**src/rtl/gps_gen_sequencer.sv**
```systemverilog
// Epoch/bit sequencer for the GPS signal generator: latches the satellite setup,
// primes the C/A generator and frames nav data bits into words and subframes.
module gps_gen_sequencer #(
  parameter int EPOCHS_PER_BIT     = 20,
  parameter int BITS_PER_WORD      = 30,
  parameter int WORDS_PER_SUBFRAME = 10,
  parameter int CA_PHASE_W         = 10,
  parameter int DOPPLER_W          = 16,
  parameter int N_SAT_W            = 5
) (
  input  logic                  clk_in,
  input  logic                  rst_in,
  input  logic                  enable_in,
  input  logic [N_SAT_W-1:0]    n_sat_in,
  input  logic [CA_PHASE_W-1:0] ca_phase_in,
  input  logic [DOPPLER_W-1:0]  doppler_in,
  input  logic                  use_msg_preset_in,
  input  logic                  code_phase_done_in,
  input  logic                  msg_bit_in,
  input  logic                  msg_valid_in,
  output logic                  msg_ready_out,
  output logic                  ca_load_out,
  output logic [N_SAT_W-1:0]    n_sat_out,
  output logic [CA_PHASE_W-1:0] ca_phase_out,
  output logic [DOPPLER_W-1:0]  doppler_out,
  output logic                  nco_en_out,
  output logic                  data_bit_out,
  output logic                  bit_strobe_out,
  output logic                  word_strobe_out,
  output logic                  subframe_strobe_out,
  output logic                  underrun_out
);

  localparam int EPOCH_W = (EPOCHS_PER_BIT > 1) ? $clog2(EPOCHS_PER_BIT) : 1;
  localparam int BIT_W   = (BITS_PER_WORD > 1) ? $clog2(BITS_PER_WORD) : 1;
  localparam int WORD_W  = (WORDS_PER_SUBFRAME > 1) ? $clog2(WORDS_PER_SUBFRAME) : 1;
  localparam logic [EPOCH_W-1:0] EPOCH_LAST = EPOCH_W'(EPOCHS_PER_BIT - 1);
  localparam logic [BIT_W-1:0]   BIT_LAST   = BIT_W'(BITS_PER_WORD - 1);
  localparam logic [WORD_W-1:0]  WORD_LAST  = WORD_W'(WORDS_PER_SUBFRAME - 1);
  localparam logic [7:0]         PREAMBLE   = 8'b1000_1011;

  typedef enum logic [1:0] {
    IDLE  = 2'd0,
    LOAD  = 2'd1,
    PRIME = 2'd2,
    RUN   = 2'd3
  } state_t;

  state_t              state_r, state_s;
  logic [EPOCH_W-1:0]  epoch_cnt_r, epoch_cnt_s;
  logic [BIT_W-1:0]    bit_cnt_r, bit_cnt_s;
  logic [WORD_W-1:0]   word_cnt_r, word_cnt_s;
  logic                buf_full_r, buf_full_s;
  logic                buf_bit_r, buf_bit_s;
  logic                preset_r, preset_s;
  logic [2:0]          preset_idx_r, preset_idx_s;

  logic                  msg_ready_s, ca_load_s, nco_en_s, data_bit_s, underrun_s;
  logic                  bit_strobe_s, word_strobe_s, subframe_strobe_s;
  logic [N_SAT_W-1:0]    n_sat_s;
  logic [CA_PHASE_W-1:0] ca_phase_s;
  logic [DOPPLER_W-1:0]  doppler_s;

  logic transfer_s, consume_s, have_bit_s, head_bit_s;

  // In preset mode the buffer is never empty; the head bit walks the preamble MSB first.
  assign transfer_s = msg_valid_in & msg_ready_out;
  assign have_bit_s = preset_r | buf_full_r;
  assign head_bit_s = preset_r ? PREAMBLE[3'd7 - preset_idx_r] : buf_bit_r;

  // Next-state, counter, buffer and output computation.
  always_comb begin
    state_s           = state_r;
    epoch_cnt_s       = epoch_cnt_r;
    bit_cnt_s         = bit_cnt_r;
    word_cnt_s        = word_cnt_r;
    buf_full_s        = buf_full_r;
    buf_bit_s         = buf_bit_r;
    preset_s          = preset_r;
    preset_idx_s      = preset_idx_r;
    ca_load_s         = 1'b0;
    n_sat_s           = n_sat_out;
    ca_phase_s        = ca_phase_out;
    doppler_s         = doppler_out;
    nco_en_s          = nco_en_out;
    data_bit_s        = data_bit_out;
    bit_strobe_s      = 1'b0;
    word_strobe_s     = 1'b0;
    subframe_strobe_s = 1'b0;
    underrun_s        = underrun_out;
    consume_s         = 1'b0;

    if (!enable_in) begin
      state_s      = IDLE;
      epoch_cnt_s  = '0;
      bit_cnt_s    = '0;
      word_cnt_s   = '0;
      buf_full_s   = 1'b0;
      buf_bit_s    = 1'b0;
      preset_idx_s = 3'd0;
      nco_en_s     = 1'b0;
      data_bit_s   = 1'b0;
    end else begin
      case (state_r)
        IDLE: begin
          state_s      = LOAD;
          ca_load_s    = 1'b1;
          n_sat_s      = n_sat_in;
          ca_phase_s   = ca_phase_in;
          doppler_s    = doppler_in;
          underrun_s   = 1'b0;
          epoch_cnt_s  = '0;
          bit_cnt_s    = '0;
          word_cnt_s   = '0;
          preset_idx_s = 3'd0;
          preset_s     = use_msg_preset_in;
          buf_full_s   = 1'b0;
        end
        LOAD: state_s = PRIME;
        PRIME: begin
          if (have_bit_s) begin
            consume_s         = 1'b1;
            data_bit_s        = head_bit_s;
            bit_strobe_s      = 1'b1;
            word_strobe_s     = 1'b1;
            subframe_strobe_s = 1'b1;
            nco_en_s          = 1'b1;
            state_s           = RUN;
          end else begin
            state_s = PRIME;
          end
        end
        RUN: begin
          if (code_phase_done_in && (epoch_cnt_r == EPOCH_LAST)) begin
            epoch_cnt_s  = '0;
            bit_strobe_s = 1'b1;
            doppler_s    = doppler_in;
            if (have_bit_s) begin
              consume_s  = 1'b1;
              data_bit_s = head_bit_s;
            end else begin
              data_bit_s = 1'b0;
              underrun_s = 1'b1;
            end
            if (bit_cnt_r == BIT_LAST) begin
              bit_cnt_s  = '0;
              word_cnt_s = (word_cnt_r == WORD_LAST) ? '0 : word_cnt_r + 1'b1;
            end else begin
              bit_cnt_s = bit_cnt_r + 1'b1;
            end
            word_strobe_s     = (bit_cnt_s == '0);
            subframe_strobe_s = (bit_cnt_s == '0) && (word_cnt_s == '0);
          end else if (code_phase_done_in) begin
            epoch_cnt_s = epoch_cnt_r + 1'b1;
          end else begin
            epoch_cnt_s = epoch_cnt_r;
          end
        end
        default: state_s = IDLE;
      endcase

      // A same-cycle transfer lands after the consume, so it refills for the next boundary.
      if (consume_s && preset_r) begin
        preset_idx_s = preset_idx_r + 3'd1;
      end else if (consume_s) begin
        buf_full_s = 1'b0;
      end else begin
        preset_idx_s = preset_idx_s;
      end
      if (transfer_s) begin
        buf_full_s = 1'b1;
        buf_bit_s  = msg_bit_in;
      end else begin
        buf_bit_s = buf_bit_s;
      end
    end

    msg_ready_s = ((state_s == PRIME) || (state_s == RUN)) && !preset_s && !buf_full_s;
  end

  // State, counters, buffer and registered outputs.
  always_ff @(posedge clk_in or posedge rst_in) begin
    if (rst_in) begin
      state_r             <= IDLE;
      epoch_cnt_r         <= '0;
      bit_cnt_r           <= '0;
      word_cnt_r          <= '0;
      buf_full_r          <= 1'b0;
      buf_bit_r           <= 1'b0;
      preset_r            <= 1'b0;
      preset_idx_r        <= 3'd0;
      msg_ready_out       <= 1'b0;
      ca_load_out         <= 1'b0;
      n_sat_out           <= '0;
      ca_phase_out        <= '0;
      doppler_out         <= '0;
      nco_en_out          <= 1'b0;
      data_bit_out        <= 1'b0;
      bit_strobe_out      <= 1'b0;
      word_strobe_out     <= 1'b0;
      subframe_strobe_out <= 1'b0;
      underrun_out        <= 1'b0;
    end else begin
      state_r             <= state_s;
      epoch_cnt_r         <= epoch_cnt_s;
      bit_cnt_r           <= bit_cnt_s;
      word_cnt_r          <= word_cnt_s;
      buf_full_r          <= buf_full_s;
      buf_bit_r           <= buf_bit_s;
      preset_r            <= preset_s;
      preset_idx_r        <= preset_idx_s;
      msg_ready_out       <= msg_ready_s;
      ca_load_out         <= ca_load_s;
      n_sat_out           <= n_sat_s;
      ca_phase_out        <= ca_phase_s;
      doppler_out         <= doppler_s;
      nco_en_out          <= nco_en_s;
      data_bit_out        <= data_bit_s;
      bit_strobe_out      <= bit_strobe_s;
      word_strobe_out     <= word_strobe_s;
      subframe_strobe_out <= subframe_strobe_s;
      underrun_out        <= underrun_s;
    end
  end

endmodule

```
**config.mk**
```make
export PLATFORM = asap7
export DESIGN_NAME = gps_gen_sequencer
export DESIGN_NICKNAME = d
export VERILOG_FILES = /design/src/rtl/gps_gen_sequencer.sv
export SDC_FILE = /design/constraint.sdc
export NUM_CORES = 1
export LEC_CHECK = 0
export BUFFER_PORTS_ARGS = -buffer_cell BUFx4_ASAP7_75t_R
export CAP_MARGIN = 0
export CORE_ASPECT_RATIO = 1.25
export CORE_UTILIZATION = 46
export CORNER = BC
export CTS_BUF_LIST = BUFx4_ASAP7_75t_R BUFx8_ASAP7_75t_R
export DETAILED_ROUTE_END_ITERATION = 6
export HOLD_SLACK_MARGIN = 15.0
export PLACE_DENSITY = 0.68
export REMOVE_ABC_BUFFERS = 1
export SLEW_MARGIN = 25
export SYNTH_ARGS = -nofsm -noshare
export SYNTH_HDL_FRONTEND = slang
export SYNTH_SLANG_ARGS = --single-unit
```
**constraint.sdc**
```tcl
# times in ps, capacitances in fF
create_clock -name clk_in -period 510 [get_ports clk_in]
set_input_delay 153 -clock clk_in [delete_from_list [all_inputs] [get_ports clk_in]]
set_output_delay 153 -clock clk_in [all_outputs]
set_load 0.5 [all_outputs]
```
**asap7_excerpts/config.mk**
```make
# From asap7/config.mk (excerpt)
# The design's config.mk overrides what is set with ?=.
export DONT_USE_CELLS          = *x1p*_ASAP7* *xp*_ASAP7*
export DONT_USE_CELLS          += SDF* ICG*
export IO_PLACER_H             ?= M4
export IO_PLACER_V             ?= M5
export MIN_ROUTING_LAYER       ?= M2
export MIN_CLK_ROUTING_LAYER   ?= M4
export MAX_ROUTING_LAYER       ?= M7
```
**asap7_excerpts/tech.lef**
```lef
# From asap7/lef/asap7_tech_1x_201209.lef (excerpt)
LAYER M1
  TYPE ROUTING ;
  DIRECTION VERTICAL ;
  PITCH 0.036 ;
  WIDTH 0.018 ;
END M1
LAYER M2
  TYPE ROUTING ;
  DIRECTION HORIZONTAL ;
  WIDTH 0.018 ;
  PITCH 0.045 0.036 ;
END M2
LAYER M3
  TYPE ROUTING ;
  DIRECTION VERTICAL ;
  PITCH 0.036 ;
  WIDTH 0.018 ;
END M3
LAYER M4
  TYPE ROUTING ;
  DIRECTION HORIZONTAL ;
  PITCH 0.048 ;
  WIDTH 0.024 ;
END M4
LAYER M5
  TYPE ROUTING ;
  DIRECTION VERTICAL ;
  PITCH 0.048 ;
  WIDTH 0.024 ;
END M5
LAYER M6
  TYPE ROUTING ;
  DIRECTION HORIZONTAL ;
  PITCH 0.064 ;
  WIDTH 0.032 ;
END M6
LAYER M7
  TYPE ROUTING ;
  DIRECTION VERTICAL ;
  PITCH 0.064 ;
  WIDTH 0.032 ;
  TYPE ROUTING ;
  DIRECTION VERTICAL ;
END M7
# From asap7/lef/asap7sc7p5t_28_R_1x_220121a.lef (excerpt)
SITE asap7sc7p5t
  CLASS CORE ;
  SIZE 0.054 BY 0.270 ;
END asap7sc7p5t
```
**asap7_excerpts/setRC.tcl**
```tcl
# From asap7/setRC.tcl (excerpt)
# kohm/um and fF/um, for estimates until the routed wires are extracted.
set_layer_rc -layer M2 -resistance 4.62311E-02 -capacitance 1.84542E-01
set_layer_rc -layer M3 -resistance 3.63251E-02 -capacitance 1.53955E-01
set_layer_rc -layer M4 -resistance 2.03083E-02 -capacitance 1.89434E-01
set_layer_rc -layer M5 -resistance 1.93005E-02 -capacitance 1.71593E-01
set_layer_rc -layer M6 -resistance 1.18619E-02 -capacitance 1.76146E-01
set_layer_rc -layer M7 -resistance 1.25311E-02 -capacitance 1.47030E-01
set_wire_rc -signal -resistance 3.23151E-02 -capacitance 1.73323E-01
set_wire_rc -clock -resistance 5.13971E-02 -capacitance 1.44549E-01
```
**asap7_excerpts/cells.lib**
```liberty
/* Parts of the Liberty data used for synthesis and timing (excerpt, values as in the source). It
   holds, for a selection of cell families, the type with the most instances after synthesis (run
   1). Some cells of the worst setup path after synthesis (run 1) are included. Delay tables are
   given for some arcs of that path, cut to the rows and columns near its slews and loads. Of an
   arc's conditions, only those that set its delay on the path are kept. Units and nominal
   conditions, the same in each file, are given once. Other cells, attributes and tables are
   omitted. */
/* asap7/lib/NLDM/asap7sc7p5t_INVBUF_RVT_FF_nldm_220122.lib.gz */
library (asap7sc7p5t_INVBUF_RVT_FF_nldm_211120) {
  delay_model : table_lookup;
  capacitive_load_unit (1,ff);
  leakage_power_unit : "1pW";
  time_unit : "1ps";
  voltage_unit : "1V";
  nom_temperature : 0;
  nom_voltage : 0.77;
  operating_conditions (PVT_0P77V_0C) {
    process : 1;
    temperature : 0;
    voltage : 0.77;
  }
  lu_table_template (delay_template_7x7_x1) {
    variable_1 : input_net_transition;
    variable_2 : total_output_net_capacitance;
  }
  cell (BUFx3_ASAP7_75t_R) {
    area : 0.08748;
    pin (Y) {
      direction : output;
      function : "A";
      timing () {
        related_pin : "A";
        timing_sense : positive_unate;
        timing_type : combinational;
        cell_fall (delay_template_7x7_x1) {
          index_1 ("10, 20, 40, 80");
          index_2 ("2.88, 5.76, 11.52, 23.04");
          values ( \
            "15.4008, 18.1104, 22.91, 31.9999", \
            "18.4813, 21.196, 26.0084, 35.091", \
            "23.1935, 26.0286, 30.9357, 40.0614", \
            "29.7985, 32.795, 37.8172, 47.0131" \
          );
        }
      }
    }
    pin (A) {
      direction : input;
      capacitance : 0.693513;
    }
  }
  cell (INVx1_ASAP7_75t_R) {
    area : 0.04374;
    leakage_power () {
      value : 32.6162;
    }
    pin (Y) {
      direction : output;
      function : "!A";
    }
    pin (A) {
      direction : input;
      capacitance : 0.683716;
    }
  }
}
/* asap7/lib/NLDM/asap7sc7p5t_OA_RVT_FF_nldm_211120.lib.gz */
library (asap7sc7p5t_OA_RVT_FF_nldm_211120) {
  lu_table_template (delay_template_7x7_x1) {
    variable_1 : input_net_transition;
    variable_2 : total_output_net_capacitance;
  }
  cell (OA21x2_ASAP7_75t_R) {
    area : 0.10206;
    leakage_power () {
      value : 118.393;
    }
    pin (Y) {
      direction : output;
      function : "(A1 * B) + (A2 * B)";
      timing () {
        related_pin : "B";
        timing_sense : positive_unate;
        timing_type : combinational;
        when : "(A1 * !A2)";
        cell_rise (delay_template_7x7_x1) {
          index_1 ("10, 20");
          index_2 ("1.44, 2.88");
          values ( \
            "17.1387, 19.688", \
            "18.9316, 21.4773" \
          );
        }
      }
    }
    pin (A1) {
      direction : input;
      capacitance : 0.618357;
    }
    pin (A2) {
      direction : input;
      capacitance : 0.64849;
    }
    pin (B) {
      direction : input;
      capacitance : 0.636321;
    }
  }
  cell (OAI21x1_ASAP7_75t_R) {
    area : 0.11664;
    pin (Y) {
      direction : output;
      function : "(!A1 * !A2) + (!B)";
      timing () {
        related_pin : "A1";
        timing_sense : negative_unate;
        timing_type : combinational;
        cell_fall (delay_template_7x7_x1) {
          index_1 ("10, 20, 40");
          index_2 ("1.44, 2.88, 5.76");
          values ( \
            "8.20331, 11.2231, 17.0461", \
            "9.48916, 12.9308, 18.9553", \
            "11.4134, 15.4485, 22.4005" \
          );
        }
      }
    }
    pin (A1) {
      direction : input;
      capacitance : 1.23921;
    }
    pin (A2) {
      direction : input;
      capacitance : 1.07892;
    }
    pin (B) {
      direction : input;
      capacitance : 1.37889;
    }
  }
}
/* asap7/lib/NLDM/asap7sc7p5t_SIMPLE_RVT_FF_nldm_211120.lib.gz */
library (asap7sc7p5t_SIMPLE_RVT_FF_nldm_250407) {
  lu_table_template (delay_template_7x7) {
    variable_1 : input_net_transition;
    variable_2 : total_output_net_capacitance;
  }
  cell (AND2x2_ASAP7_75t_R) {
    area : 0.08748;
    pin (Y) {
      direction : output;
      function : "(A * B)";
      timing () {
        related_pin : "B";
        timing_sense : positive_unate;
        timing_type : combinational;
        cell_rise (delay_template_7x7) {
          index_1 ("5, 10");
          index_2 ("1.44, 2.88");
          values ( \
            "14.5526, 17.064", \
            "16.0074, 18.5079" \
          );
        }
      }
    }
    pin (A) {
      direction : input;
      capacitance : 0.565527;
    }
    pin (B) {
      direction : input;
      capacitance : 0.577011;
    }
  }
  cell (AND5x2_ASAP7_75t_R) {
    area : 0.2916;
    pin (Y) {
      direction : output;
      function : "(A * B * C * D * E)";
      timing () {
        related_pin : "D";
        timing_sense : positive_unate;
        timing_type : combinational;
        cell_rise (delay_template_7x7) {
          index_1 ("5, 10, 20");
          index_2 ("5.76, 11.52");
          values ( \
            "35.7028, 44.7814", \
            "36.7205, 45.7916", \
            "38.3119, 47.3859" \
          );
        }
      }
    }
    pin (A) {
      direction : input;
      capacitance : 1.08663;
    }
    pin (B) {
      direction : input;
      capacitance : 1.0386;
    }
    pin (C) {
      direction : input;
      capacitance : 1.07039;
    }
    pin (D) {
      direction : input;
      capacitance : 1.03709;
    }
    pin (E) {
      direction : input;
      capacitance : 1.02537;
    }
  }
  cell (NAND2x1_ASAP7_75t_R) {
    area : 0.08748;
    cell_leakage_power : 73.0228;
    leakage_power () {
      value : 73.0228;
    }
    pin (Y) {
      direction : output;
      function : "(!A) + (!B)";
      timing () {
        related_pin : "B";
        timing_sense : negative_unate;
        timing_type : combinational;
        cell_rise (delay_template_7x7) {
          index_1 ("20, 40");
          index_2 ("0.72, 1.44");
          values ( \
            "10.0462, 12.84", \
            "13.3297, 16.99" \
          );
        }
      }
    }
    pin (A) {
      direction : input;
      capacitance : 1.07898;
    }
    pin (B) {
      direction : input;
      capacitance : 1.08055;
    }
  }
  cell (OR2x2_ASAP7_75t_R) {
    area : 0.08748;
    cell_leakage_power : 106.799;
    leakage_power () {
      value : 106.799;
    }
    pin (Y) {
      direction : output;
      function : "(A) + (B)";
    }
    pin (A) {
      direction : input;
      capacitance : 0.574119;
    }
    pin (B) {
      direction : input;
      capacitance : 0.572042;
    }
  }
}
/* asap7/lib/NLDM/asap7sc7p5t_SEQ_RVT_FF_nldm_220123.lib */
library (asap7sc7p5t_SEQ_RVT_FF_nldm_220123) {
  cell (DFFASRHQNx1_ASAP7_75t_R) {
    area : 0.37908;
    leakage_power () {
      value : 190.671;
    }
    pin (QN) {
      direction : output;
      function : "IQN";
    }
    pin (CLK) {
      direction : input;
      capacitance : 0.503152;
    }
    pin (D) {
      direction : input;
      capacitance : 0.623429;
    }
    pin (RESETN) {
      direction : input;
      capacitance : 0.802909;
    }
    pin (SETN) {
      direction : input;
      capacitance : 1.16446;
    }
    ff (IQN,IQNN) {
      clear : "!SETN";
      clocked_on : "CLK";
      next_state : "!D";
      preset : "!RESETN";
    }
  }
}
```
# Cells and area after synthesis (run 1), for the excerpt's cell types
[synth_cell_usage]
columns = ["cell_type", "count", "area_um2"]
rows = [
  ["INVx1", 64, 2.799],
  ["DFFASRHQNx1", 61, 23.124],
  ["OA21x2", 37, 3.776],
  ["NAND2x1", 23, 2.012],
  ["OR2x2", 22, 1.925],
  ["AND2x2", 7, 0.612],
  ["OAI21x1", 5, 0.583],
  ["BUFx3", 3, 0.262],
  ["AND5x2", 1, 0.292],
  ["types not in the excerpt (21)", 83, 8.675],
  ["all cells", 306, 44.061],
]

# Cell delays on the worst setup path before layout (run 1)
# Ideal clock, no wire load.
[synth_path_start]
path_kind = "input -> register"
input_arrival_ps = 153.0
[synth_path_arcs]
columns = ["cell_type", "pins", "edge_in_out", "in_slew_ps", "fanout", "output_load_fF", "arc_delay_ps"]
rows = [
  ["AND2x2", "B -> Y", "rise -> rise", 0.0, 2, 1.65, 13.5],
  ["AND5x2", "D -> Y", "rise -> rise", 9.4, 6, 6.58, 37.9],
  ["OAI21x1", "A1 -> Y", "rise -> fall", 27.5, 5, 4.12, 16.6],
  ["BUFx3", "A -> Y", "fall -> fall", 25.3, 10, 10.81, 26.7],
  ["NAND2x1", "B -> Y", "fall -> rise", 21.1, 1, 0.64, 9.9],
  ["OA21x2", "B -> Y", "rise -> rise", 12.5, 1, 0.62, 16.1],
]
[synth_path_end]
arrival_ps = 273.7
t_required_ps = 495.3
slack_ps = 221.6

==> results of run 1 <==
## worst max-delay path: cells and delay by family
kind / cells / cell delay [ps]
AO/OA/AOI/OAI: 2 / 81
AND/OR/NAND/NOR: 3 / 81
buffers and inverters: 1 / 16
## per-layer routing
layer | vias to the layer above | share of wire [%] | routed length [microns] | GRT usage (%)
M7 | - | 0 | 0 | 0
M6 | 0 | 0 | 0 | 0
M5 | 0 | 5.5 | 46 | 3.44
M4 | 52 | 9.1 | 76 | 2.88
M3 | 165 | 49 | 412 | 15.4
M2 | 1652 | 36 | 301 | 16.9
M1 | 1210 | - | - | -
## metrics by stage
step / setup WS, ps / instances / util, %
detailed placement: 153 / 514 / 59.7
global route: 192 / 530 / 61.3
global placement: 155 / 514 / 59.7
floorplan: 186 / 357 / -
finish: 193 / 530 / 61.3
CTS: 199 / 530 / 61.3
## power by group through the flow
stage / Sequential, mW / Combinational [mW] / Clock, mW
6_report: 0.268 / 0.300 / 0.124
5_1_grt: 0.271 / 0.316 / 0.131
4_1_cts: 0.268 / 0.303 / 0.126
3_5_place_dp: 0.272 / 0.302 / 0
3_3_place_gp: 0.273 / 0.299 / 0
2_1_floorplan: 0.268 / 0.187 / 0
## kinds of logic (layout without fill, tap and decap cells)
kind of cell	after synthesis	after routing	synth area share, %
simple gates	88	88	18.6
compound gates	79	79	19.3
buf+inv	74	158	8.41
flops	61	61	52.5
xor+xnor	3	3	1.09
other cells	1	61	0.0993
## flip-flops by register name (all words and copies together), names as in the netlist
name / flops
bit_cnt_r: 5
bit_strobe_out: 1
buf_bit_r: 1
buf_full_r: 1
ca_load_out: 1
ca_phase_out: 10
data_bit_out: 1
doppler_out: 16
epoch_cnt_r: 5
msg_ready_out: 1
n_sat_out: 5
nco_en_out: 1
preset_idx_r: 3
preset_r: 1
state_r: 2
subframe_strobe_out: 1
underrun_out: 1
word_cnt_r: 4
word_strobe_out: 1
## area by class of cell
cell class              count  area share (%)
well taps                  80            4.06
clock buffers              11            2.08
clock inverters             5           0.532
tie cells                  61            4.64
repair buffers             77            13.6
flip-flops and latches     61            40.2
multi-input cells         170            29.9
inverters                  65            4.97
## synthesized netlist by cell type
library cell,instances
OR5x1,2
AOI221x1,1
DFFASRHQNx1,61
AOI211x1,1
AND5x1,1
OA21x2,37
AO22x1,2
AND5x2,1
NOR2x1,8
BUFx2,4
TIEHIx1,1
AO21x1,14
AND3x1,7
OR2x2,22
INVx1,64
OA211x2,8
AOI21x1,3
XNOR2x2,3
AND4x1,5
OR4x1,2
OAI21x1,5
OAI22x1,2
BUFx3,3
NAND2x1,23
AO32x1,6
AND2x2,7
OR3x1,8
NOR2x2,2
INVx2,1
BUFx6f,2
## final timing paths
| kind | startpoint | to | slack [ps] | cells after the start |
|---|---|---|---|---|
| worst min-delay path | epoch_cnt_r[0] | epoch_cnt_r[0] | 47 | 1 |
| worst max register to register | state_r[0] | doppler_out[10] | 244 | 4 |
| worst min register to register | epoch_cnt_r[0] | epoch_cnt_r[0] | 47 | 1 |
| min in group asynchronous | rst_in | ca_phase_out[0] | 148 | 3 |
| max in group asynchronous | rst_in | word_cnt_r[3] | 327 | 3 |
| worst max-delay path | code_phase_done_in | doppler_out[10] | 193 | 6 |
==> key figures, run 1 <==
Detailed routing
  • Pre-antenna DRT Iters: 2
  • Vias: just over 3k
  • 1st-iter DRT viols: 79
  • Routed WL per cell: 1.58 microns
  • DRC Markers: 0
  • Antenna-violating nets left: 0
  • Via/cell ratio: 5.81
  • Detailed Route WL: 837 microns

Timing
  • Skew final: 2.74 ps
  • Hold Vio Cnt, Final: 0
  • Setup-failing EPs final: 0
  • Least-Margin Pin Slew: 202 ps
  • Fmax achieved: 3.16 GHz
  • Hold WS: 47.1 ps
  • Relative slew slack: between 30% and 40%
  • Tcrit/Tclk final: between 60 and 70%
  • Final Max Slew Viols: 0
  • RSZ-0062 raised after global routing: false
  • Setup_tns: 0 ps
  • Final min period: 317 ps

GRT
  • First-pass GRT wire length: 1.40 mm
  • Vias in the first global route: 3097
  • Grt total ovfl: 0
  • Gr usage total: 7.80%
  • Pin count of the biggest net entering global routing: 62

Floorplanning
  • Core Region: 93.9 sq um
  • Die Area: 139 sq um
  • # rows: 40
  • Die span in y: 12.9 microns
  • Number of top-level pins: 77
  • Initial core utilization: 46.9%
  • Die width: roughly 11 microns

Final layout
  • Leading cell type in the layout, fill and taps excluded: BUFx4
  • Sequential Area: 23.1 sq um
  • ANT cells: 0
  • Fin area: 57.5 sq um
  • Layout cell share with drive strength beyond 1: around two fifths
  • Area Growth Syn to Fin: 30.5%
  • Layout Nets: 483
  • Most frequent cells in the layout: BUFx4 (86), INVx1 (64), DFFASRHQNx1 (61), TIEHIx1 (61), OA21x2 (37)
  • Multi-input gate area: 17.2 sq um
  • Fillers: 518

Power and ir drop
  • Seq pwr share: about 39%
  • Internal power: 478 uW
  • Switching pwr: 214 uW
  • Final Power: 692 uW
  • Combinational share of power: 43.4%
  • VDD IR max: 0.00339 V
  • Sw frac: 30.9%
  • Lkg Pwr: about 29 nW
  • Power share of the clock group: approximately 18%
  • PD cells: approximately 12000 nW/um^2

Clocking
  • Root Buffer: BUFx4
  • Resized cells post-CTS: 0
  • TritonCTS clock tree: done
  • Worst-path clk slew: 15 ps
  • Clock buffer count from CTS: 9
  • H-tree Lvls: 3
  • CTS Sinks: 61
  • Worst-Skew Late Latency: 45 ps
  • Setup bufs post-CTS: 0
  • Post-CTS Hold Buffers: 0
  • Clock tree buffer depth: 2

Synthesis
  • Syn Area/Cell: between 0.1 and 0.15 sq um
  • Yosys warnings: 1
  • Register area share after synthesis: a little over half
  • Post-synthesis cell type count: 30
  • Cell area after synthesis: 44.1 sq um
  • Mapped Cells: 306
  • Area contributors post-synth: DFFASRHQNx1 (52%), OA21x2 (8.6%), INVx1 (6.4%)
  • Area leader, netlist: DFFASRHQNx1
  • Synth top area share: between 50 and 60%
  • Flops & latches, synth: approximately 60

Setup path
  • CP Launch Type: input port
  • CP Data Arrival Time: 348 ps
  • Max stage delay on crit path: between 60 and 70 ps
  • Crit-path slowest cell: OAI21x1
  • Worst Path Max Fanout: 32
  • CP cell instances: BUFx4, AND2x2, AND5x2, OAI21x1, NAND2x1, OA21x2
  • Setup CP Type: in2reg
  • Crit path capture type: flip-flop
  • Req. time, crit path: 541 ps

Run status
  • Status: complete, no violations

Run
  • Maxcap violations: 0

Place
  • Placed Instance Area: 56.0 sq um
  • I/O Buffers: 76
  • RePlAce Congestion: 0.517
  • Hpwl dp: 610 microns

Hold path
  • Worst min path class: reg2reg
Note: power is estimated with default switching activity, not from simulation.
==> run 2: changes to the inputs <==
--- a/config.mk
+++ b/config.mk
@@ -5,6 +5,7 @@
 export SDC_FILE = /design/constraint.sdc
 export NUM_CORES = 1
 export LEC_CHECK = 0
+export ABC_AREA = 1
 export BUFFER_PORTS_ARGS = -buffer_cell BUFx4_ASAP7_75t_R
 export CAP_MARGIN = 0
 export CORE_ASPECT_RATIO = 1.25
@@ -13,7 +14,7 @@
 export CTS_BUF_LIST = BUFx4_ASAP7_75t_R BUFx8_ASAP7_75t_R
 export DETAILED_ROUTE_END_ITERATION = 6
 export HOLD_SLACK_MARGIN = 15.0
-export PLACE_DENSITY = 0.68
+export PLACE_DENSITY = 0.67
 export REMOVE_ABC_BUFFERS = 1
 export SLEW_MARGIN = 25
 export SYNTH_ARGS = -nofsm -noshare
==> constraint.sdc (replaced) <==
# times in ps, capacitances in fF
create_clock -name clk_in -period 320 [get_ports clk_in]
set_input_delay 96 -clock clk_in [delete_from_list [all_inputs] [get_ports clk_in]]
set_output_delay 96 -clock clk_in [all_outputs]
set_load 0.5 [all_outputs]
==> run 2 against run 1 <==
- global-route usage shrank 0.61 points
- worst setup slack lost 110 ps
- design area grew 4.4%
- sequential share of layout area shrank 1.7 points
- first-iteration DRC count shrank 19%
- clock skew shrank 0.32 ps
- final cell count grew 4.9%
- critical path depth grew 3
- flip-flop and latch count is the same
- sequential power grew 59%
- worst hold slack lost 8.3 ps
==> key figures, run 2 <==
Run status
  • Status: complete, no violations

Final layout
  • Sequential Area: 23.1 sq um (unchanged)
  • Leading cell type in the layout, fill and taps excluded: BUFx4
  • Multi-input gate area: 19.5 sq um (+13%)
  • Fin area: 60.0 sq um (+4.4%)
  • Most frequent cells in the layout: BUFx4 (85), INVx1 (63), DFFASRHQNx1 (61), TIEHIx1 (61), NOR2x1 (51)
  • Max reg flops: 16 (unchanged)
  • Area Growth Syn to Fin: 27.7%
  • Top reg by flops: doppler_out
  • Layout Nets: 510 (+5.6%)
  • Biggest regs: doppler_out: 16 flops, ca_phase_out: 10 flops
  • Layout cell share with drive strength beyond 1: 28.9% (-9.8 points)
  • Fillers: 566 (+9.3%)
  • ANT cells: 0 (unchanged)

Timing
  • Hold Vio Cnt, Final: 0 (unchanged)
  • Relative slew slack: 55.9% (+19 points)
  • Final Max Slew Viols: 0 (unchanged)
  • Setup-failing EPs final: 0 (unchanged)
  • RSZ-0062 raised after global routing: false
  • Skew final: 2.42 ps (-0.324 ps)
  • Setup ws final: 84.9 ps (-108 ps)
  • Least-Margin Pin Slew: 141 ps (-61.2 ps)
  • Tcrit/Tclk final: 73.5%
  • Fmax achieved: 4.25 GHz
  • Final min period: roughly 240 ps
  • Setup_tns: 0 ps (unchanged)

Detailed routing
  • Detailed Route WL: 822 microns (-1.8%)
  • Pre-antenna DRT Iters: 3 (+1)
  • Antenna-violating nets left: 0 (unchanged)
  • Routed WL per cell: 1.48 microns (-6.4%)
  • Via/cell ratio: 5.50 (-5.3%)
  • DRC Markers: 0 (unchanged)
  • 1st-iter DRT viols: 64 (-19%)
  • Vias: 3060 (-0.62%)

Clocking
  • Post-CTS Hold Buffers: 0 (unchanged)
  • CTS Sinks: 61 (unchanged)
  • Worst-Skew Late Latency: 45 ps (about the same)
  • Resized cells post-CTS: 0 (unchanged)
  • Root Buffer: BUFx4
  • Setup bufs post-CTS: 0 (unchanged)
  • H-tree Lvls: 3 (unchanged)
  • Clock buffer count from CTS: 9 (unchanged)
  • Worst-path clk slew: 14 ps (about the same)
  • TritonCTS clock tree: done
  • Clock tree buffer depth: 2 (unchanged)

GRT
  • Grt M4 use: 2.76% (-0.12 points)
  • First-pass GRT wire length: 1.35 mm (-3.2%)
  • Busiest metal layer after global routing: M3
  • Gr usage total: 7.19% (-0.61 points)
  • M3 GRT Util: 14.7% (-0.72 points)
  • GR Util M2: 14.1% (-2.8 points)
  • Grt total ovfl: 0 (unchanged)
  • Pin count of the biggest net entering global routing: 62 (unchanged)
  • Vias in the first global route: 2994 (-3.3%)

Setup path
  • Worst Path Max Fanout: 32 (unchanged)
  • Top delay family on crit path: simple AND/OR/NAND/NOR gates
  • Req. time, crit path: 351 ps (-190 ps)
  • Crit path buffers/inverters: 3 (+2)
  • CP cell instances: NOR2x2, AND2x4, INVx3, NAND2x2, INVx2, AOI21x1, BUFx3, NOR2x1, AO21x2
  • Max stage delay on crit path: 64 ps (about the same)
  • Crit path capture type: flip-flop
  • Setup CP Type: reg2reg
  • Crit-path slowest cell: DFFASRHQNx1
  • CP Launch Type: flip-flop
  • CP Data Arrival Time: 266 ps (-81 ps)

Place
  • Pre-CTS setup slack: 47.4 ps (-106 ps)
  • Hpwl dp: 630 microns (+3.4%)
  • Placed Instance Area: 58.8 sq um (+4.9%)
  • I/O Buffers: 76 (unchanged)
  • RePlAce Congestion: 0.548 (+6.0%)

Hold path
  • Worst min path class: reg2reg

Floorplanning
  • Die span in y: 13.3 microns (+2.8%)
  • Initial core utilization: 47.4% (+0.43 points)
  • Number of top-level pins: 77 (unchanged)
  • Die width: 11.0 microns (+2.7%)
  • Die Area: 147 sq um (+5.5%)
  • Core Region: 99.2 sq um (+5.7%)
  • # rows: 41 (+2.5%)

Synthesis
  • Synth cell count leaders: INVx1 (63), DFFASRHQNx1 (61), NOR2x1 (51), AO21x1 (30), NAND2x1 (28)
  • Top-count cell post-synth: INVx1
  • Area contributors post-synth: DFFASRHQNx1 (49%), NOR2x1 (9.5%), INVx1 (5.9%)
  • Top FF cell, synth: DFFASRHQNx1
  • Post-synth ARST share: 100% (unchanged)
  • Post-synthesis cell type count: 31 (+3.3%)
  • Area leader, netlist: DFFASRHQNx1
  • Yosys warnings: 1 (unchanged)
  • Cell area after synthesis: 47.0 sq um (+6.6%)
  • Syn Area/Cell: 0.141 sq um (-2.0%)
  • Register area share after synthesis: 49.2% (-3.3 points)
  • Mapped Cells: 333 (+8.8%)
  • Synth top area share: 49.2% (-3.3 points)
  • Flops & latches, synth: 61 (unchanged)

Power and ir drop
  • Final Power: 1.05 mW (+51%)
  • PD cells: 17400 nW/um^2 (+45%)
  • VDD IR max: 0.00720 V (+110%)
  • Lkg Pwr: 27.7 nW (-4.1%)

Run
  • Maxcap violations: 0 (unchanged)
## run 2: changes by cell type in the layout (fill, tap and decap cells not counted), sizes merged, moves of 4 or more
cell   change
NOR2      +44
OA21      -32
AO21      +26
OR2       -20
OAI21     +14
AOI21      +9
NAND2      +9
OR3        -8
OA211      -7
AO32       -6
AND4       -5
AND3       -4
XOR2       +4
## run 2: cell families (layout without fill, tap and decap cells)
group                  count (synthesis)  after routing  share of synthesized area, %
AND/OR/NAND/NOR                      105            105                          21.2
AO/OA/AOI/OAI                         82             82                          18.3
buffers and inverters                 78            159                          9.18
flip-flops                            61             61                          49.2
XOR/XNOR                               6              6                          2.05
other                                  1             61                        0.0931
## run 2: final cells by class
cell class | instances | share of cell area, %
Inverter | 67 | 5.08
Multi-Input combinational cell | 193 | 32.5
Tie cell | 61 | 4.44
Clock buffer | 10 | 1.82
Tap cell | 82 | 3.98
Timing Repair Buffer | 79 | 13.4
Clock inverter | 3 | 0.291
Sequential cell | 61 | 38.5
## run 2: metal layers
| metal | routed length, microns | up-vias | part of all wire, % |
|---|---|---|---|
| M5 | 59 | 0 | 7.2 |
| M6 | 0 | 0 | 0 |
| M1 | - | 1232 | - |
| M3 | 413 | 132 | 50 |
| M2 | 289 | 1637 | 35 |
| M7 | 0 | - | 0 |
| M4 | 59 | 59 | 7.2 |
## run 2: through the flow
step	utilization (%)	instances	hold WS, ps
4_1_cts	60.5	556	39.4
6_report	60.5	556	38.7
3_5_place_dp	59.2	543	39.1
3_3_place_gp	59.2	543	38.3
2_1_floorplan	-	382	37.0
5_1_grt	60.5	556	40.4
## run 2: path summary, 6_finish.rpt
path	startpoint	end	slack, ps	cells past startpoint
setup / recovery	state_r[1]	doppler_out[3]	85	9
hold / removal	preset_idx_r[2]	preset_idx_r[2]	39	1
setup reg to reg	state_r[1]	doppler_out[3]	85	9
hold reg to reg	preset_idx_r[2]	preset_idx_r[2]	39	1
max in group asynchronous	rst_in	data_bit_out	195	3
min in group asynchronous	rst_in	doppler_out[11]	95	3
## run 2: power breakdown
group | switching (mW) | internal (mW)
registers | 0.0708 | 0.354
logic | 0.183 | 0.259
clock network | 0.0955 | 0.0838
==> run 3: changes to the inputs <==
--- a/config.mk
+++ b/config.mk
@@ -5,7 +5,7 @@
 export SDC_FILE = /design/constraint.sdc
 export NUM_CORES = 1
 export LEC_CHECK = 0
-export ABC_AREA = 1
+export ABC_AREA = 0
 export BUFFER_PORTS_ARGS = -buffer_cell BUFx4_ASAP7_75t_R
 export CAP_MARGIN = 0
 export CORE_ASPECT_RATIO = 1.25
@@ -14,7 +14,7 @@
 export CTS_BUF_LIST = BUFx4_ASAP7_75t_R BUFx8_ASAP7_75t_R
 export DETAILED_ROUTE_END_ITERATION = 6
 export HOLD_SLACK_MARGIN = 15.0
-export PLACE_DENSITY = 0.67
+export PLACE_DENSITY = 0.68
 export REMOVE_ABC_BUFFERS = 1
 export SLEW_MARGIN = 25
 export SYNTH_ARGS = -nofsm -noshare
==> constraint.sdc (replaced) <==
# times in ps, capacitances in fF
create_clock -name clk_in -period 239 [get_ports clk_in]
set_input_delay 71.7 -clock clk_in [delete_from_list [all_inputs] [get_ports clk_in]]
set_output_delay 71.7 -clock clk_in [all_outputs]
set_load 0.5 [all_outputs]
==> run 3 against run 2 <==
- register-to-register slack got worse by 55 ps
- sequential power is 34% higher
- design area is 2.6% lower
- first-iteration DRC count is 38% higher
- count of clock-buffer cells in the layout is 2 higher
- via count increased by 3.9%
- utilization up 1.8 points
- combinational power up 49%
- total power is 45% higher
- flip-flop and latch count unchanged
- critical path depth fell by 4
- maximum frequency grew 12%
- largest cell class unchanged
==> key figures, run 3 (synthesized netlist as in run 1, its figures left out) <==
GRT
  • Busiest metal layer after global routing: M2
  • First-pass GRT wire length: 1.38 mm (+2.3%)
  • M3 GRT Util: 15.7% (+1.0 points)
  • Pin count of the biggest net entering global routing: 26 (-58%)
  • Vias in the first global route: 3104 (+3.7%)
  • Gr usage total: 7.79% (+0.60 points)
  • GR Util M2: 16.5% (+2.5 points)
  • Grt total ovfl: 0 (unchanged)
  • Grt M4 use: 2.31% (-0.44 points)

Timing
  • Fmax achieved: 4.77 GHz (+12%)
  • Hold Vio Cnt, Final: 0 (unchanged)
  • RSZ-0062 raised after global routing: false
  • Tcrit/Tclk final: 87.7% (+14 points)
  • Setup ws final: 29.4 ps (-55.5 ps)
  • Hold WS: 44.4 ps (+5.63 ps)
  • Final min period: 210 ps (-25.5 ps)
  • Skew final: 2.79 ps (+0.374 ps)
  • Least-Margin Pin Slew: 79.4 ps (-61.8 ps)
  • Relative slew slack: 75.2% (+19 points)
  • Setup-failing EPs final: 0 (unchanged)
  • Final Max Slew Viols: 0 (unchanged)

Final layout
  • Leading cell type in the layout, fill and taps excluded: BUFx4
  • Top reg by flops: doppler_out
  • Layout cell share with drive strength beyond 1: 39.7% (+11 points)
  • Layout Nets: 491 (-3.7%)
  • Fillers: 523 (-7.6%)
  • Area Growth Syn to Fin: 32.7%
  • Max reg flops: 16 (unchanged)
  • Most frequent cells in the layout: BUFx4 (86), INVx1 (64), DFFASRHQNx1 (61), TIEHIx1 (61), OA21x2 (37)
  • ANT cells: 0 (unchanged)
  • Biggest regs: doppler_out: 16 flops, ca_phase_out: 10 flops

Clocking
  • Post-CTS Hold Buffers: 0 (unchanged)
  • Setup bufs post-CTS: 0 (unchanged)
  • Worst-Skew Late Latency: 45 ps (about the same)
  • Root Buffer: BUFx4
  • Resized cells post-CTS: 0 (unchanged)
  • CTS Sinks: 61 (unchanged)
  • Worst-path clk slew: 15 ps (about the same)
  • Clock tree buffer depth: 2 (unchanged)
  • TritonCTS clock tree: done
  • Clock buffer count from CTS: 9 (unchanged)
  • H-tree Lvls: 3 (unchanged)

Place
  • RePlAce Congestion: 0.544 (-0.68%)
  • I/O Buffers: 76 (unchanged)
  • Pre-CTS setup slack: 12.9 ps (-34.4 ps)
  • Hpwl dp: 649 microns (+3.0%)

Power and ir drop
  • Lkg Pwr: 29.8 nW (+7.6%)
  • Seq pwr share: 37.6% (-3.0 points)
  • Combinational share of power: 43.5% (+1.3 points)
  • PD cells: 25900 nW/um^2 (+48%)
  • Sw frac: 30.6% (-2.8 points)
  • Switching pwr: 463 uW (+32%)
  • Power share of the clock group: 18.8% (+1.7 points)
  • VDD IR max: 0.00679 V (-5.8%)
  • Internal power: 1.05 mW (+51%)

Detailed routing
  • 1st-iter DRT viols: 88 (+38%)
  • Pre-antenna DRT Iters: 3 (unchanged)
  • Antenna-violating nets left: 0 (unchanged)
  • DRC Markers: 0 (unchanged)
  • Wl on M2: 304 microns (+5.2%)
  • Vias: 3178 (+3.9%)
  • Routed WL per cell: 1.58 microns (+6.6%)
  • Wire length on M4: 73 microns (+24%)
  • DR WL M3: 421 microns (+1.9%)
  • Detailed Route WL: 848 microns (+3.2%)
  • Via/cell ratio: 5.91 (+7.3%)

Setup path
  • Req. time, crit path: 270 ps (-81 ps)
  • Critical path launch point: epoch_cnt_r[0]
  • Setup CP Type: reg2reg
  • R2R depth: 5 (-4)
  • CP Capture Point: epoch_cnt_r[4]
  • Crit path capture type: flip-flop
  • Worst reg2reg endpoint: epoch_cnt_r[4]
  • CP Launch Type: flip-flop
  • Worst Path Max Fanout: 9 (-72%)
  • Reg2Reg Setup Slack: 29 ps (-55 ps)
  • CP Data Arrival Time: 241 ps (-25 ps)
  • Reg2Reg Launch Point: epoch_cnt_r[0]

Floorplanning
  • Number of top-level pins: 77 (unchanged)
  • Die span in y: 12.9 microns (-2.7%)
  • # rows: 40 (-2.4%)
  • Initial core utilization: 46.9% (-0.43 points)
  • Core Region: 93.9 sq um (-5.4%)
  • Die Area: 139 sq um (-5.2%)
  • Die width: 10.8 microns (-2.6%)

Run
  • Maxcap violations: 0 (unchanged)

Run status
  • Status: complete, no violations

Hold path
  • Worst min path class: in2reg
## run 3: cell count changes in the layout (fill, tap and decap cells not counted), sizes merged, moves of 7 or more
| cell | before | now |
|---|---|---|
| NOR2 | 54 | 10 |
| OA21 | 5 | 37 |
| AO21 | 40 | 14 |
| OR2 | 2 | 22 |
| OAI21 | 19 | 5 |
| AOI21 | 12 | 3 |
| NAND2 | 32 | 23 |
| BUF | 89 | 97 |
| OR3 | 0 | 8 |
| OA211 | 1 | 8 |
## run 3: power by group through the flow
stage / clock network [mW] / registers, mW / logic, mW
after CTS: 0.287 / 0.570 / 0.664
final: 0.284 / 0.569 / 0.658
after global placement: 0 / 0.579 / 0.657
after detailed placement: 0 / 0.578 / 0.662
after floorplan: 0 / 0.573 / 0.400
after global routing: 0.299 / 0.576 / 0.691
## run 3: through the flow
stage	TNS (ps)	std cells	utilization [%]	cell area [sq um]	power [mW]
after floorplan	-52.8	357	-	45.8	0.972
after global placement	0	522	60.5	56.8	1.24
after detailed placement	0	522	60.5	56.8	1.24
after CTS	0	538	62.3	58.5	1.52
after global routing	0	538	62.3	58.5	1.57
final	0	538	62.3	58.5	1.51
## run 3: final cells by class
class,count,area (sq um),area share (%)
Tap cell,80,2.33,3.99
Clock inverter,4,0.262,0.449
Clock buffer,12,1.37,2.34
Timing Repair Buffer,85,8.66,14.8
Multi-Input combinational cell,170,17.2,29.4
Inverter,65,2.86,4.89
Tie cell,61,2.67,4.56
Sequential cell,61,23.1,39.6
## run 3: layer usage
layer  vias up  part of all wire (%)
M1        1226                     -
M2        1737                    36
M3         158                    50
M4          57                   8.6
M5           0                   5.7
M6           0                     0
M7           -                     0
## run 3: worst min path at each step
stage	slack, ps	cells past startpoint	startpoint	endpoint
floorplan	45	1	epoch_cnt_r[0]	epoch_cnt_r[0]
global placement	48	1	epoch_cnt_r[0]	epoch_cnt_r[0]
detailed placement	48	2	doppler_out[8]	doppler_out[8]
CTS	43	2	doppler_in[5]	doppler_out[5]
global route	41	2	n_sat_in[1]	n_sat_out[1]
finish	44	2	ca_phase_in[2]	ca_phase_out[2]
## run 3: critical path, cell delays in order, from the launching register on
cell,delay (ps)
DFFASRHQNx1,57
NOR2x1,24
AND4x1,35
OR5x1,47
OA21x2,23
NOR2x1,7
